File: config.mk
export PLATFORM = ihp-sg13g2
export DESIGN_NAME = dmem_arbiter
export DESIGN_NICKNAME = d
export VERILOG_FILES = /design/src/rtl/dmem_arbiter.sv
export SDC_FILE = /design/constraint.sdc
export NUM_CORES = 1
export LEC_CHECK = 0
export BUFFER_PORTS_ARGS = -buffer_cell sg13g2_buf_2
export CAP_MARGIN = 30
export CORE_MARGIN = 18
export CORE_UTILIZATION = 52
export DETAILED_ROUTE_END_ITERATION = 6
export PLACE_DENSITY = 0.81
export SLEW_MARGIN = 20
export SYNTH_ARGS = -nofsm -noshare
export SYNTH_HDL_FRONTEND = slang
export SYNTH_SLANG_ARGS = --single-unit
File: constraint.sdc
create_clock -name clk -period 1.9 [get_ports clk]
set_clock_uncertainty 0.05 [all_clocks]
set_input_delay 0.38 -clock clk [delete_from_list [all_inputs] [get_ports clk]]
set_output_delay 0.38 -clock clk [all_outputs]
set_load 0.02 [all_outputs]
File: src/rtl/dmem_arbiter.sv
// dmem_arbiter: round-robin arbiter for two requesters in front of a word-only data memory.
// Sub-word stores become a read-modify-write pair. Each response is a one-cycle registered pulse.
// Ports: clk, rst_n (async, active-low);
//   reqN_valid/ready/we/size/addr/wdata carry requests from requester N (N = 0, 1);
//   reqN_rvalid/rdata/err return the response to requester N;
//   mem_we/mem_a/mem_wd drive the memory, and mem_rd is its combinational read data.
// ready and mem_* are combinational because the memory read and the accept share one cycle.
module dmem_arbiter #(
  parameter int unsigned ADDR_WIDTH = 32
) (
  input  logic                  clk,
  input  logic                  rst_n,
  input  logic                  req0_valid,
  output logic                  req0_ready,
  input  logic                  req0_we,
  input  logic [1:0]            req0_size,
  input  logic [ADDR_WIDTH-1:0] req0_addr,
  input  logic [31:0]           req0_wdata,
  output logic                  req0_rvalid,
  output logic [31:0]           req0_rdata,
  output logic                  req0_err,
  input  logic                  req1_valid,
  output logic                  req1_ready,
  input  logic                  req1_we,
  input  logic [1:0]            req1_size,
  input  logic [ADDR_WIDTH-1:0] req1_addr,
  input  logic [31:0]           req1_wdata,
  output logic                  req1_rvalid,
  output logic [31:0]           req1_rdata,
  output logic                  req1_err,
  output logic                  mem_we,
  output logic [ADDR_WIDTH-1:0] mem_a,
  output logic [31:0]           mem_wd,
  input  logic [31:0]           mem_rd
);

  typedef enum logic {IDLE, RMW_WR} state_t;

  state_t                state_q, state_d;
  logic                  last_q, owner_q, sel, any_v;
  logic [31:0]           merge_q;
  logic                  accept, latch;
  logic                  s_we, mis;
  logic [1:0]            s_size;
  logic [ADDR_WIDTH-1:0] s_addr;
  logic [31:0]           s_wdata;
  logic [4:0]            sh;
  logic [31:0]           load_data, lane_mask, merged, rsp_data_c;

  // Grant selection: in RMW_WR the owner keeps the grant, otherwise round-robin on contention.
  always_comb begin
    sel   = owner_q;
    any_v = 1'b0;
    if (state_q == IDLE) begin
      any_v = req0_valid | req1_valid;
      if (req0_valid && req1_valid) sel = ~last_q;
      else                          sel = req1_valid;
    end
    s_we    = sel ? req1_we    : req0_we;
    s_size  = sel ? req1_size  : req0_size;
    s_addr  = sel ? req1_addr  : req0_addr;
    s_wdata = sel ? req1_wdata : req0_wdata;
  end

  // Alignment check, load lane extraction and store lane merge.
  always_comb begin
    mis = ((s_size == 2'b01) && s_addr[0]) || (s_size[1] && (s_addr[1:0] != 2'b00));
    sh  = {s_addr[1:0], 3'b000};
    case (s_size)
      2'b00:   load_data = (mem_rd >> sh) & 32'h0000_00FF;
      2'b01:   load_data = (mem_rd >> sh) & 32'h0000_FFFF;
      default: load_data = mem_rd;
    endcase
    lane_mask  = ((s_size == 2'b00) ? 32'h0000_00FF : 32'h0000_FFFF) << sh;
    merged     = (merge_q & ~lane_mask) | ((s_wdata << sh) & lane_mask);
    rsp_data_c = (!mis && !s_we) ? load_data : 32'h0;
  end

  // Next state and memory/ready controls; everything is held at zero while reset is asserted.
  always_comb begin
    state_d = state_q;
    accept  = 1'b0;
    latch   = 1'b0;
    mem_we  = 1'b0;
    mem_a   = '0;
    mem_wd  = 32'h0;
    if (rst_n) begin
      case (state_q)
        IDLE: begin
          if (any_v) begin
            mem_a = {s_addr[ADDR_WIDTH-1:2], 2'b00};
            if (mis || !s_we) begin
              accept = 1'b1;
            end else if (s_size[1]) begin
              mem_we = 1'b1;
              mem_wd = s_wdata;
              accept = 1'b1;
            end else begin
              latch   = 1'b1;
              state_d = RMW_WR;
            end
          end
        end
        RMW_WR: begin
          mem_a   = {s_addr[ADDR_WIDTH-1:2], 2'b00};
          mem_we  = 1'b1;
          mem_wd  = merged;
          accept  = 1'b1;
          state_d = IDLE;
        end
        default: state_d = IDLE;
      endcase
    end
  end

  assign req0_ready = accept & ~sel;
  assign req1_ready = accept &  sel;

  // State, arbitration history, merge buffer and response registers.
  always_ff @(posedge clk or negedge rst_n) begin
    if (!rst_n) begin
      state_q     <= IDLE;
      last_q      <= 1'b1;
      owner_q     <= 1'b0;
      merge_q     <= 32'h0;
      req0_rvalid <= 1'b0;
      req0_rdata  <= 32'h0;
      req0_err    <= 1'b0;
      req1_rvalid <= 1'b0;
      req1_rdata  <= 32'h0;
      req1_err    <= 1'b0;
    end else begin
      state_q <= state_d;
      if (accept) last_q <= sel;
      if (latch) begin
        merge_q <= mem_rd;
        owner_q <= sel;
      end
      req0_rvalid <= accept & ~sel;
      req0_rdata  <= (accept && !sel) ? rsp_data_c : 32'h0;
      req0_err    <= accept & ~sel & mis;
      req1_rvalid <= accept & sel;
      req1_rdata  <= (accept && sel) ? rsp_data_c : 32'h0;
      req1_err    <= accept & sel & mis;
    end
  end

endmodule

==> results of run 1 <==
==> routing by layer <==
| layer | track usage (%) | vias up |
|---|---|---|
| Metal1 | - | 3893 |
| Metal2 | 34.4 | 3776 |
| Metal3 | 21.2 | 475 |
| Metal4 | 0.510 | 4 |
| Metal5 | 0.0362 | - |
==> state kept, by name, indices dropped and copies added (netlist names) <==
| name | cells |
|---|---|
| req1_rdata | 32 |
| req0_rdata | 32 |
| state_q | 1 |
| req0_rvalid | 1 |
| req1_rvalid | 1 |
| req1_err | 1 |
| req0_err | 1 |
| owner_q | 1 |
| merge_q | 32 |
| last_q | 1 |
==> path summary, 6_finish.rpt <==
path,startpoint,to
worst max-delay path,state_q,mem_wd[16]
worst min-delay path,mem_rd[19],req1_rdata[19]
worst max register to register,last_q,req0_rdata[6]
worst min register to register,merge_q[12],merge_q[12]
max in group asynchronous,rst_n,req0_rdata[10]
min in group asynchronous,rst_n,req1_rdata[2]
==> layout make-up <==
type	count	area [µm²]
multi-input combinational	639	7010
timing repair buffer	472	5030
clock buffer	17	749
clock inverter	9	49.0
sequential	103	5050
inverter	38	212
fill	1059	6430
tie	2	14.5
==> cell usage after synthesis <==
library cell	n
nor3_1	28
a21o_1	22
a221oi_1	35
a21oi_2	2
and2_1	41
or2_1	4
and4_1	8
or3_1	4
nand2_1	126
nor2_2	2
nor2b_2	1
nor3_2	2
nand2_2	3
dfrbpq_1	103
inv_1	37
buf_4	10
mux2_2	4
nand3b_1	2
buf_1	34
nand3_1	16
nor2b_1	14
nand2b_1	18
tielo	1
and3_1	18
nor2_1	74
nor4_2	1
inv_2	1
buf_2	35
nand2b_2	1
a22oi_1	41
mux2_1	84
buf_8	9
o21ai_1	38
buf_16	3
a21oi_1	50
==> cells in the final DEF (no fill, tap or decap) <==
master	instances
a21o_2	3
and3_1	18
or2_1	4
a21oi_2	24
buf_1	104
o21ai_1	38
nor3_2	3
and2_2	2
and2_1	39
a221oi_1	35
inv_1	46
or3_1	4
a22oi_1	41
inv_4	1
mux2_2	6
buf_16	22
nor2_2	11
buf_2	304
nor4_2	1
nand3_1	16
a21oi_1	28
nor3_1	27
buf_8	46
nor2b_1	13
a21o_1	19
dfrbpq_1	100
nand3b_1	2
nand2b_1	17
buf_4	13
nand2_1	110
nand2_2	19
tielo	2
nand2b_2	2
nor2_1	65
nor2b_2	2
mux2_1	82
dfrbpq_2	3
and4_1	8
==> where the power goes <==
group | internal (mW) | switching [mW]
clock | 1.27 | 0.657
combinational | 1.23 | 1.10
sequential | 3.47 | 0.166
total | 5.97 | 1.92
==> cells by family after synthesis <==
logic type             after synthesis
AND/OR/NAND/NOR                    363
AO/OA/AOI/OAI                      188
buffers and inverters              129
flip-flops                         103
multiplexers                        88
other                                1
==> what timing repair did <==
action                     4_1_cts  5_1_grt
setup endpoints to repair       56       63
hold buffers                     0        0
setup buffers                   10       15
resized for setup               20      129
pin swaps                        4       47
==> reports/metrics.yaml, run 1 <==
max-slew-margin-rel_pct: 86.7
antenna_found_initial: 0
grt_pass1_wl_um: 59000
worst_pin_slew_ps: 334
syn_inst: 872
synthXorXnorAreaFrac_pct: 0
p_leak_nw: 570
synth_area_leaders: "dfrbpq_1 (39%), mux2_1 (12%), nand2_1 (7.0%), nor2_1 (4.1%), a221oi_1 (3.9%)"
cp_top_family: "compound AO/OA/AOI/OAI gates"
nets: 1443
p_per_area_nw_per_um2: 436
path_class: "flop to output port"
crit_path_max_incr_delay_ps: 230
fp.coreArea_um2: 24500
start_util_pct: 53.3
cts_made_buffers: 17
hold_viol: 0
seq_area_frac_synth_pct: 38.5
routedWlPerCell_um: 33.4
period_share_pct: 102
row_count: 41
cp-start-kind: "flop"
synth_top_area_share_pct: 38.5
htreeDepth: 4
drc_errors: 0
ff2ff_path_depth: 11
yosys.area.top_type: "dfrbpq_1"
viasPerCell: 6.37
drtPass1Iterations: 4
end_kind: "output port"
portBuffers: 302
cp.required_ps: 1470
reg2reg_slack_ps: 70
ys_warn_count: 1
rsz0062_at_grt: "true"
synthSimpleGateAreaFrac_pct: 23.7
drv_cap: 0
path_cells: "nor2b_2 > a21o_2 > buf_4 > mux2_1 > a221oi_1 > or3_1 > buf_2"
synth_compound_area_share_pct: 15.7
status: "finished with violations"
setup_violations: 16
diodes: 0
cp.arrival_ps: 1500
grt_max_degree: 17
fin_area_um2: 18100
vias: 8148
synth_cell_types: 35
preCtsSetupSlack_ps: -59.3
postRouteAntennaNets: 0
ir_drop_uv: 15600
cts-root-buf: "buf_8"
cp_num_cells: 7
fmax_ghz: 0.518
drv_fanout: 1
critPathMaxFanout: 7
gp_congestion: 0.590
tns_ps: -257
synth_comb_area_leader: "simple AND/OR/NAND/NOR gates"
synthMuxAreaShare_pct: 12.3
finalNonFillerCells: 1280
wl_metal3_um: 17700
finalPower_mw: 7.90
slew_viol_final: 0
path_clk_slew_ps: 30
setup_ws_ps: -32.3
drive_gt1_share_pct: 36.1
hold-path-cell-count: 2
placed_area_um2: 16000
wl_metal4_um: 3480
worst_path_max_delay_cell: "dfrbpq_2"
hp-class: "primary input to flop"
violations: "fanout limit, setup timing"
cts_tree: "done"
wl_um: 42700
globalRouteOverflowTotal: 0
synth-seq-cells: 103
area_growth_pct: 38.4
crit_buf_inv: 2
wirelength_metal2_um: 21500
clk_latency_ps: 300
top_layer_used: "Metal5"
grt.total_usage_pct: 13.7
die_area_um2: 37900
clock_path_buffers: 2
clock-sinks: 103
grt_pass1_vias: 7830
die_w_um: 195
netlist_area_um2: 13100
final_core_util_pct: 73.8
period_minus_slack_ps: 1930
well_tap_count: 0
synthesis.area_per_instance_um2: 15.0
dieHeight_um: 195
num_io_pins: 305
first_iter_violations: 714
whs_ps: 243
dp_hpwl_um: 33400
placed_cells: 1229
(Power assumes the default switching activity.)
==> run 2: changes to the inputs <==
==> constraint.sdc (replaced) <==
create_clock -name clk -period 1.9 [get_ports clk]
set_clock_uncertainty 0.05 [all_clocks]
set_input_delay 0.285 -clock clk [delete_from_list [all_inputs] [get_ports clk]]
set_output_delay 0.285 -clock clk [all_outputs]
set_load 0.05 [all_outputs]
==> run 2 against run 1 <==
  * Critical endpoint is now mem_wd[9]
  * Cell count fell by 1.9%
  * Combinational power fell by 3%
  * Sequential cell count did not move
  * Global-route usage fell by 0.094 points
  * Clock power barely moved
  * Sequential power barely moved
  * Final area fell by 3.9%
  * The run still ends with fanout limit, setup timing unresolved
  * Worst hold slack got worse by 99 ps
  * Power fell by 0.89%
  * Via count fell by 1.3%
  * Largest cell class unchanged
  * Non-clock buffer count fell by 24
==> reports/metrics.yaml, run 2 (synthesis gave the netlist of run 1 again) <==
whs_ps: 144  # was 243 ps
htreeDepth: 4  # unchanged
viasPerCell: 6.40  # was 6.37
switching_power_mw: 2.03  # was 1.92 mW
worst_pin_slew_ps: 358  # was 334 ps
cp-start-kind: "flop"  # unchanged
clock-sinks: 103  # unchanged
cts_tree: "done"  # unchanged
path_cells: "nand2b_2 > a21oi_2 > mux2_2 > and2_2 > buf_8 > a21o_1 > buf_4"  # was nor2b_2 > a21o_2 > buf_4 > mux2_1 > a221oi_1 > or3_1 > buf_2
multiInputGateArea_um2: 6820  # was 7010 µm²
p_comb_share_pct: 28.9  # was 29.5%
drtPass1Iterations: 5  # was 4
drv_fanout: 1  # unchanged
path_class: "flop to output port"  # unchanged
diodes: 0  # unchanged
period_share_pct: 101  # was 102%
grt_pass1_wl_um: 58500  # was 59000 µm
dieHeight_um: 195  # unchanged
setup_violations: 9  # was 16
wl_um: 40700  # was 42700 µm
top_regs: "merge_q (32), req0_rdata (32), req1_rdata (32)"  # unchanged
die_area_um2: 37900  # unchanged
antenna_found_initial: 0  # unchanged
area_growth_pct: 33.1  # was 38.4%
fillCellCount: 1146  # was 1059
die_w_um: 195  # unchanged
hp-class: "primary input to flop"  # unchanged
ir_drop_uv: 10500  # was 15600 µV
fmax_ghz: 0.521  # was 0.518 GHz
well_tap_count: 0  # unchanged
drc_errors: 0  # unchanged
nets: 1419  # was 1443
dp_hpwl_um: 33200  # was 33400 µm
globalRouteOverflowTotal: 0  # unchanged
hold_viol: 0  # unchanged
end_kind: "output port"  # unchanged
seq_area_um2: 5050  # unchanged
setup_ws_ps: -18.8  # was -32.3 ps
wl_metal4_um: 2780  # was 3480 µm
clk_latency_ps: 290  # was 300 ps
final_common_cell: "buf_2"  # unchanged
period_minus_slack_ps: 1920  # was 1930 ps
worst_path_max_delay_cell: "mux2_2"  # was dfrbpq_2
gp_congestion: 0.590  # about the same
start_util_pct: 53.3  # unchanged
vias: 8044  # was 8148
slew_viol_final: 0  # unchanged
violations: "fanout limit, setup timing"  # unchanged
p_int_mw: 5.79  # was 5.97 mW
tns_ps: -87.9  # was -257 ps
p_per_area_nw_per_um2: 449  # was 436 nW/µm²
grt.total_usage_pct: 13.6  # was 13.7%
wl_metal3_um: 17400  # was 17700 µm
routedWlPerCell_um: 32.4  # was 33.4 µm
max-slew-margin-rel_pct: 85.7  # was 86.7%
cts_made_buffers: 17  # unchanged
grt_pass1_vias: 7802  # was 7830
status: "finished with violations"  # unchanged
drv_cap: 0  # unchanged
fp.coreArea_um2: 24500  # unchanged
swShare_pct: 26.0  # was 24.3%
cts-root-buf: "buf_8"  # unchanged
critPathMaxFanout: 5  # was 7
cp.required_ps: 1560  # was 1470 ps
wirelength_metal2_um: 20500  # was 21500 µm
clock_path_buffers: 2  # unchanged
crit_path_max_incr_delay_ps: 260  # was 230 ps
first_iter_violations: 637  # was 714
layout_common_cells: "buf_2 (280), nand2_1 (126), buf_1 (103), dfrbpq_1 (100), mux2_1 (82)"  # was buf_2 (304), nand2_1 (110), buf_1 (104), dfrbpq_1 (100), mux2_1 (82)
postRouteAntennaNets: 0  # unchanged
rsz0062_at_grt: "true"  # unchanged
preCtsSetupSlack_ps: 35.9  # was -59.3 ps
p_leak_nw: 589  # was 570 nW
portBuffers: 302  # unchanged
p_clk_share_pct: 24.8  # was 24.5%
path_clk_slew_ps: 30  # about the same
row_count: 41  # unchanged
num_io_pins: 305  # unchanged
drive_gt1_share_pct: 31.4  # was 36.1%
cp.arrival_ps: 1580  # was 1500 ps
seq_power_share_pct: 46.3  # was 46.0%
grt_max_degree: 17  # unchanged
[run 2: cell types whose count changed in the layout (fill, tap and decap cells not counted), sizes merged]
| cell | change |
|---|---|
| buf | -24 |
[run 2: critical path: cells and delay by family, from the launching register on]
family / cells / cell delay (ps)
mux: 1 / 260
compound gates: 2 / 330
simple gates: 2 / 300
buf+inv: 2 / 220
flops: 1 / 190
[run 2: final cells by class]
type	instances	area share, %
multi-input combinational	639	39.1
sequential	103	29.0
clock inverter	9	0.281
clock buffer	17	4.30
timing repair buffer	448	26.0
tie	2	0.0833
inverter	38	1.20
[run 2: what timing repair did]
item                       CTS  global route
pin swaps                    5            15
setup endpoints to repair   63            59
hold buffers                 0             0
setup buffers                7            12
resized for setup           17            85
[run 2: power groups by stage]
stage                     combinational (mW)  clock [mW]  sequential (mW)
after CTS                               2.05        1.95             3.62
after global placement                  1.97           0             3.64
after detailed placement                2.02           0             3.64
after floorplan                         1.40           0             3.63
final                                   2.26        1.94             3.62
after global routing                    2.40        2.03             3.65
[run 2: through the flow]
step	total power, mW	instances	util, %	instance area (µm²)
2_1_floorplan	5.03	873	-	13100
3_3_place_gp	5.61	1211	64.7	15900
3_5_place_dp	5.66	1211	64.7	15900
4_1_cts	7.62	1244	68.4	16800
5_1_grt	8.08	1256	71.0	17400
6_report	7.83	1256	71.0	17400
[run 2: path summary, 6_finish.rpt]
check                                      end   startpoint  slack [ps]  cells after the start
worst min-delay path                merge_q[3]    mem_rd[3]         140                      2
worst max register to register   req0_rdata[0]       last_q         150                      9
worst max-delay path                 mem_wd[9]       last_q         -20                      7
max in group asynchronous          merge_q[27]        rst_n         570                      5
min in group asynchronous       req0_rdata[12]        rst_n         360                      2
worst min register to register     merge_q[21]  merge_q[21]         270                      1
[run 2: routing by layer]
layer	track usage, %	vias up	part of all wire (%)
Metal1	-	3841	-
Metal2	34.2	3764	50
Metal3	21.1	437	43
Metal4	0.533	2	6.8
Metal5	0	-	0.047
==> run 3: changes to the inputs <==
--- a/config.mk
+++ b/config.mk
@@ -11,6 +11,7 @@
 export CORE_UTILIZATION = 52
 export DETAILED_ROUTE_END_ITERATION = 6
 export PLACE_DENSITY = 0.81
+export RECOVER_POWER = 25
 export SLEW_MARGIN = 20
 export SYNTH_ARGS = -nofsm -noshare
 export SYNTH_HDL_FRONTEND = slang
==> run 3 against run 2 <==
  * Worst setup slack improved by 11 ps
  * Highest routed layer unchanged
  * Combinational power barely moved
  * First-iteration DRC count shrank 12%
  * Via count fell by 0.52%
  * Critical endpoint is now mem_wd[11]
  * Sequential power is essentially flat
  * Register-to-register slack hardly changed
  * The run still ends with fanout limit, setup timing unresolved
  * Cell count did not move
  * Core utilization fell by 0.19 points
==> reports/metrics.yaml, run 3 (synthesis gave the netlist of run 1 again) <==
cp.required_ps: 1560  # about the same
rsz0062_at_grt: "true"  # unchanged
cts_hold_buf: 0  # unchanged
drc_errors: 0  # unchanged
grt_pass1_vias: 7802  # unchanged
postRouteAntennaNets: 0  # unchanged
routedWlPerCell_um: 32.4  # about the same
multiInputGateArea_um2: 6820  # unchanged
globalRouteOverflowTotal: 0  # unchanged
num_io_pins: 305  # unchanged
status: "finished with violations"  # unchanged
clock_path_buffers: 2  # unchanged
die_area_um2: 37900  # unchanged
htreeDepth: 4  # unchanged
setup_ws_ps: -7.57  # was -18.8 ps
period_share_pct: 100  # was 101%
crit_path_max_incr_delay_ps: 260  # about the same
ir_drop_uv: 10600  # was 10500 µV
hold_viol: 0  # unchanged
p_leak_nw: 587  # was 589 nW
dieHeight_um: 195  # unchanged
grt_max_degree: 17  # unchanged
placed_area_um2: 15900  # unchanged
hp-class: "primary input to flop"  # unchanged
worst_path_max_delay_cell: "mux2_2"  # unchanged
die_w_um: 195  # unchanged
clock-sinks: 103  # unchanged
max-slew-margin-rel_pct: 85.1  # was 85.7%
top_regs: "merge_q (32), req0_rdata (32), req1_rdata (32)"  # unchanged
critPathMaxFanout: 5  # unchanged
cp-start-kind: "flop"  # unchanged
drv_cap: 0  # unchanged
period_minus_slack_ps: 1910  # was 1920 ps
path_cells: "nand2b_2 > a21oi_2 > mux2_2 > and2_2 > buf_8 > a21o_1 > buf_8"  # was nand2b_2 > a21oi_2 > mux2_2 > and2_2 > buf_8 > a21o_1 > buf_4
cts_tree: "done"  # unchanged
path_class: "flop to output port"  # unchanged
grt_pass1_wl_um: 58500  # unchanged
p_per_area_nw_per_um2: 450  # was 449 nW/µm²
fmax_ghz: 0.524  # was 0.521 GHz
well_tap_count: 0  # unchanged
nets: 1419  # unchanged
vias: 8002  # was 8044
cp.arrival_ps: 1570  # was 1580 ps
clk_latency_ps: 290  # about the same
diodes: 0  # unchanged
seq_area_um2: 5050  # unchanged
drive_gt1_share_pct: 29.3  # was 31.4%
gp_congestion: 0.590  # unchanged
layout_common_cells: "buf_2 (254), buf_1 (129), nand2_1 (126), dfrbpq_1 (100), mux2_1 (82)"  # was buf_2 (280), nand2_1 (126), buf_1 (103), dfrbpq_1 (100), mux2_1 (82)
drv_fanout: 1  # unchanged
finalNonFillerCells: 1256  # unchanged
setup_violations: 5  # was 9
area_growth_pct: 32.7  # was 33.1%
portBuffers: 302  # unchanged
dp_hpwl_um: 33200  # unchanged
fillCellCount: 1165  # was 1146
first_iter_violations: 559  # was 637
worst_pin_slew_ps: 374  # was 358 ps
cts-root-buf: "buf_8"  # unchanged
cts_made_buffers: 17  # unchanged
grt.total_usage_pct: 13.6  # unchanged
fp.coreArea_um2: 24500  # unchanged
slew_viol_final: 0  # unchanged
fin_area_um2: 17400  # about the same
path_clk_slew_ps: 30  # about the same
start_util_pct: 53.3  # unchanged
row_count: 41  # unchanged
viasPerCell: 6.37  # was 6.40
violations: "fanout limit, setup timing"  # unchanged
wl_um: 40700  # about the same
crit_buf_inv: 2  # unchanged
crit_top_cell: "buf_8"
antenna_found_initial: 0  # unchanged
final_common_cell: "buf_2"  # unchanged
whs_ps: 149  # was 144 ps
end_kind: "output port"  # unchanged
cp_top_family: "compound AO/OA/AOI/OAI gates"  # unchanged
placed_cells: 1211  # unchanged
drtPass1Iterations: 4  # was 5
-- run 3: path summary, 6_finish.rpt --
| path | startpoint | endpoint | slack [ps] | cells past startpoint |
|---|---|---|---|---|
| max | last_q | mem_wd[11] | -8 | 7 |
| min | mem_rd[3] | merge_q[3] | 150 | 2 |
| max reg2reg | last_q | req0_rdata[0] | 150 | 9 |
| min reg2reg | merge_q[21] | merge_q[21] | 270 | 1 |
| max in group asynchronous | rst_n | merge_q[27] | 510 | 5 |
| min in group asynchronous | rst_n | req0_rdata[12] | 440 | 2 |
-- run 3: power by group --
part | total [mW] | switching [mW] | internal [mW]
Clock | 1.94 | 0.662 | 1.27
Combinational | 2.26 | 1.21 | 1.05
Sequential | 3.63 | 0.161 | 3.47
Total | 7.82 | 2.03 | 5.79
-- run 3: through the flow --
stage | util [%] | power [mW] | setup WS (ps) | setup TNS (ps)
finish | 70.8 | 7.82 | -7.57 | -25.0
global route | 70.8 | 8.07 | -74.5 | -942
CTS | 68.4 | 7.62 | -3.47 | -3.47
detailed placement | 64.7 | 5.66 | 35.9 | 0
global placement | 64.7 | 5.61 | 74.5 | 0
floorplan | - | 5.03 | 204 | 0
-- run 3: final cells by class --
cell class / count / area share (%)
flip-flops and latches: 103 / 29.1
tie cells: 2 / 0.0835
clock buffers: 17 / 4.31
repair buffers: 448 / 25.8
inverters: 38 / 1.20
clock inverters: 9 / 0.282
multi-input cells: 639 / 39.2
-- run 3: timing repair --
item,4_1_cts,5_1_grt
setup buffers,7,12
pin swaps,5,15
gates resized for setup,17,85
setup endpoints to repair,63,59
-- run 3: routing by layer --
layer	global-route usage, %	up-vias	wire, µm
Metal2	34.2	3749	20800
Metal5	0	-	39
Metal1	-	3847	-
Metal4	0.533	3	2490
Metal3	21.1	403	17400
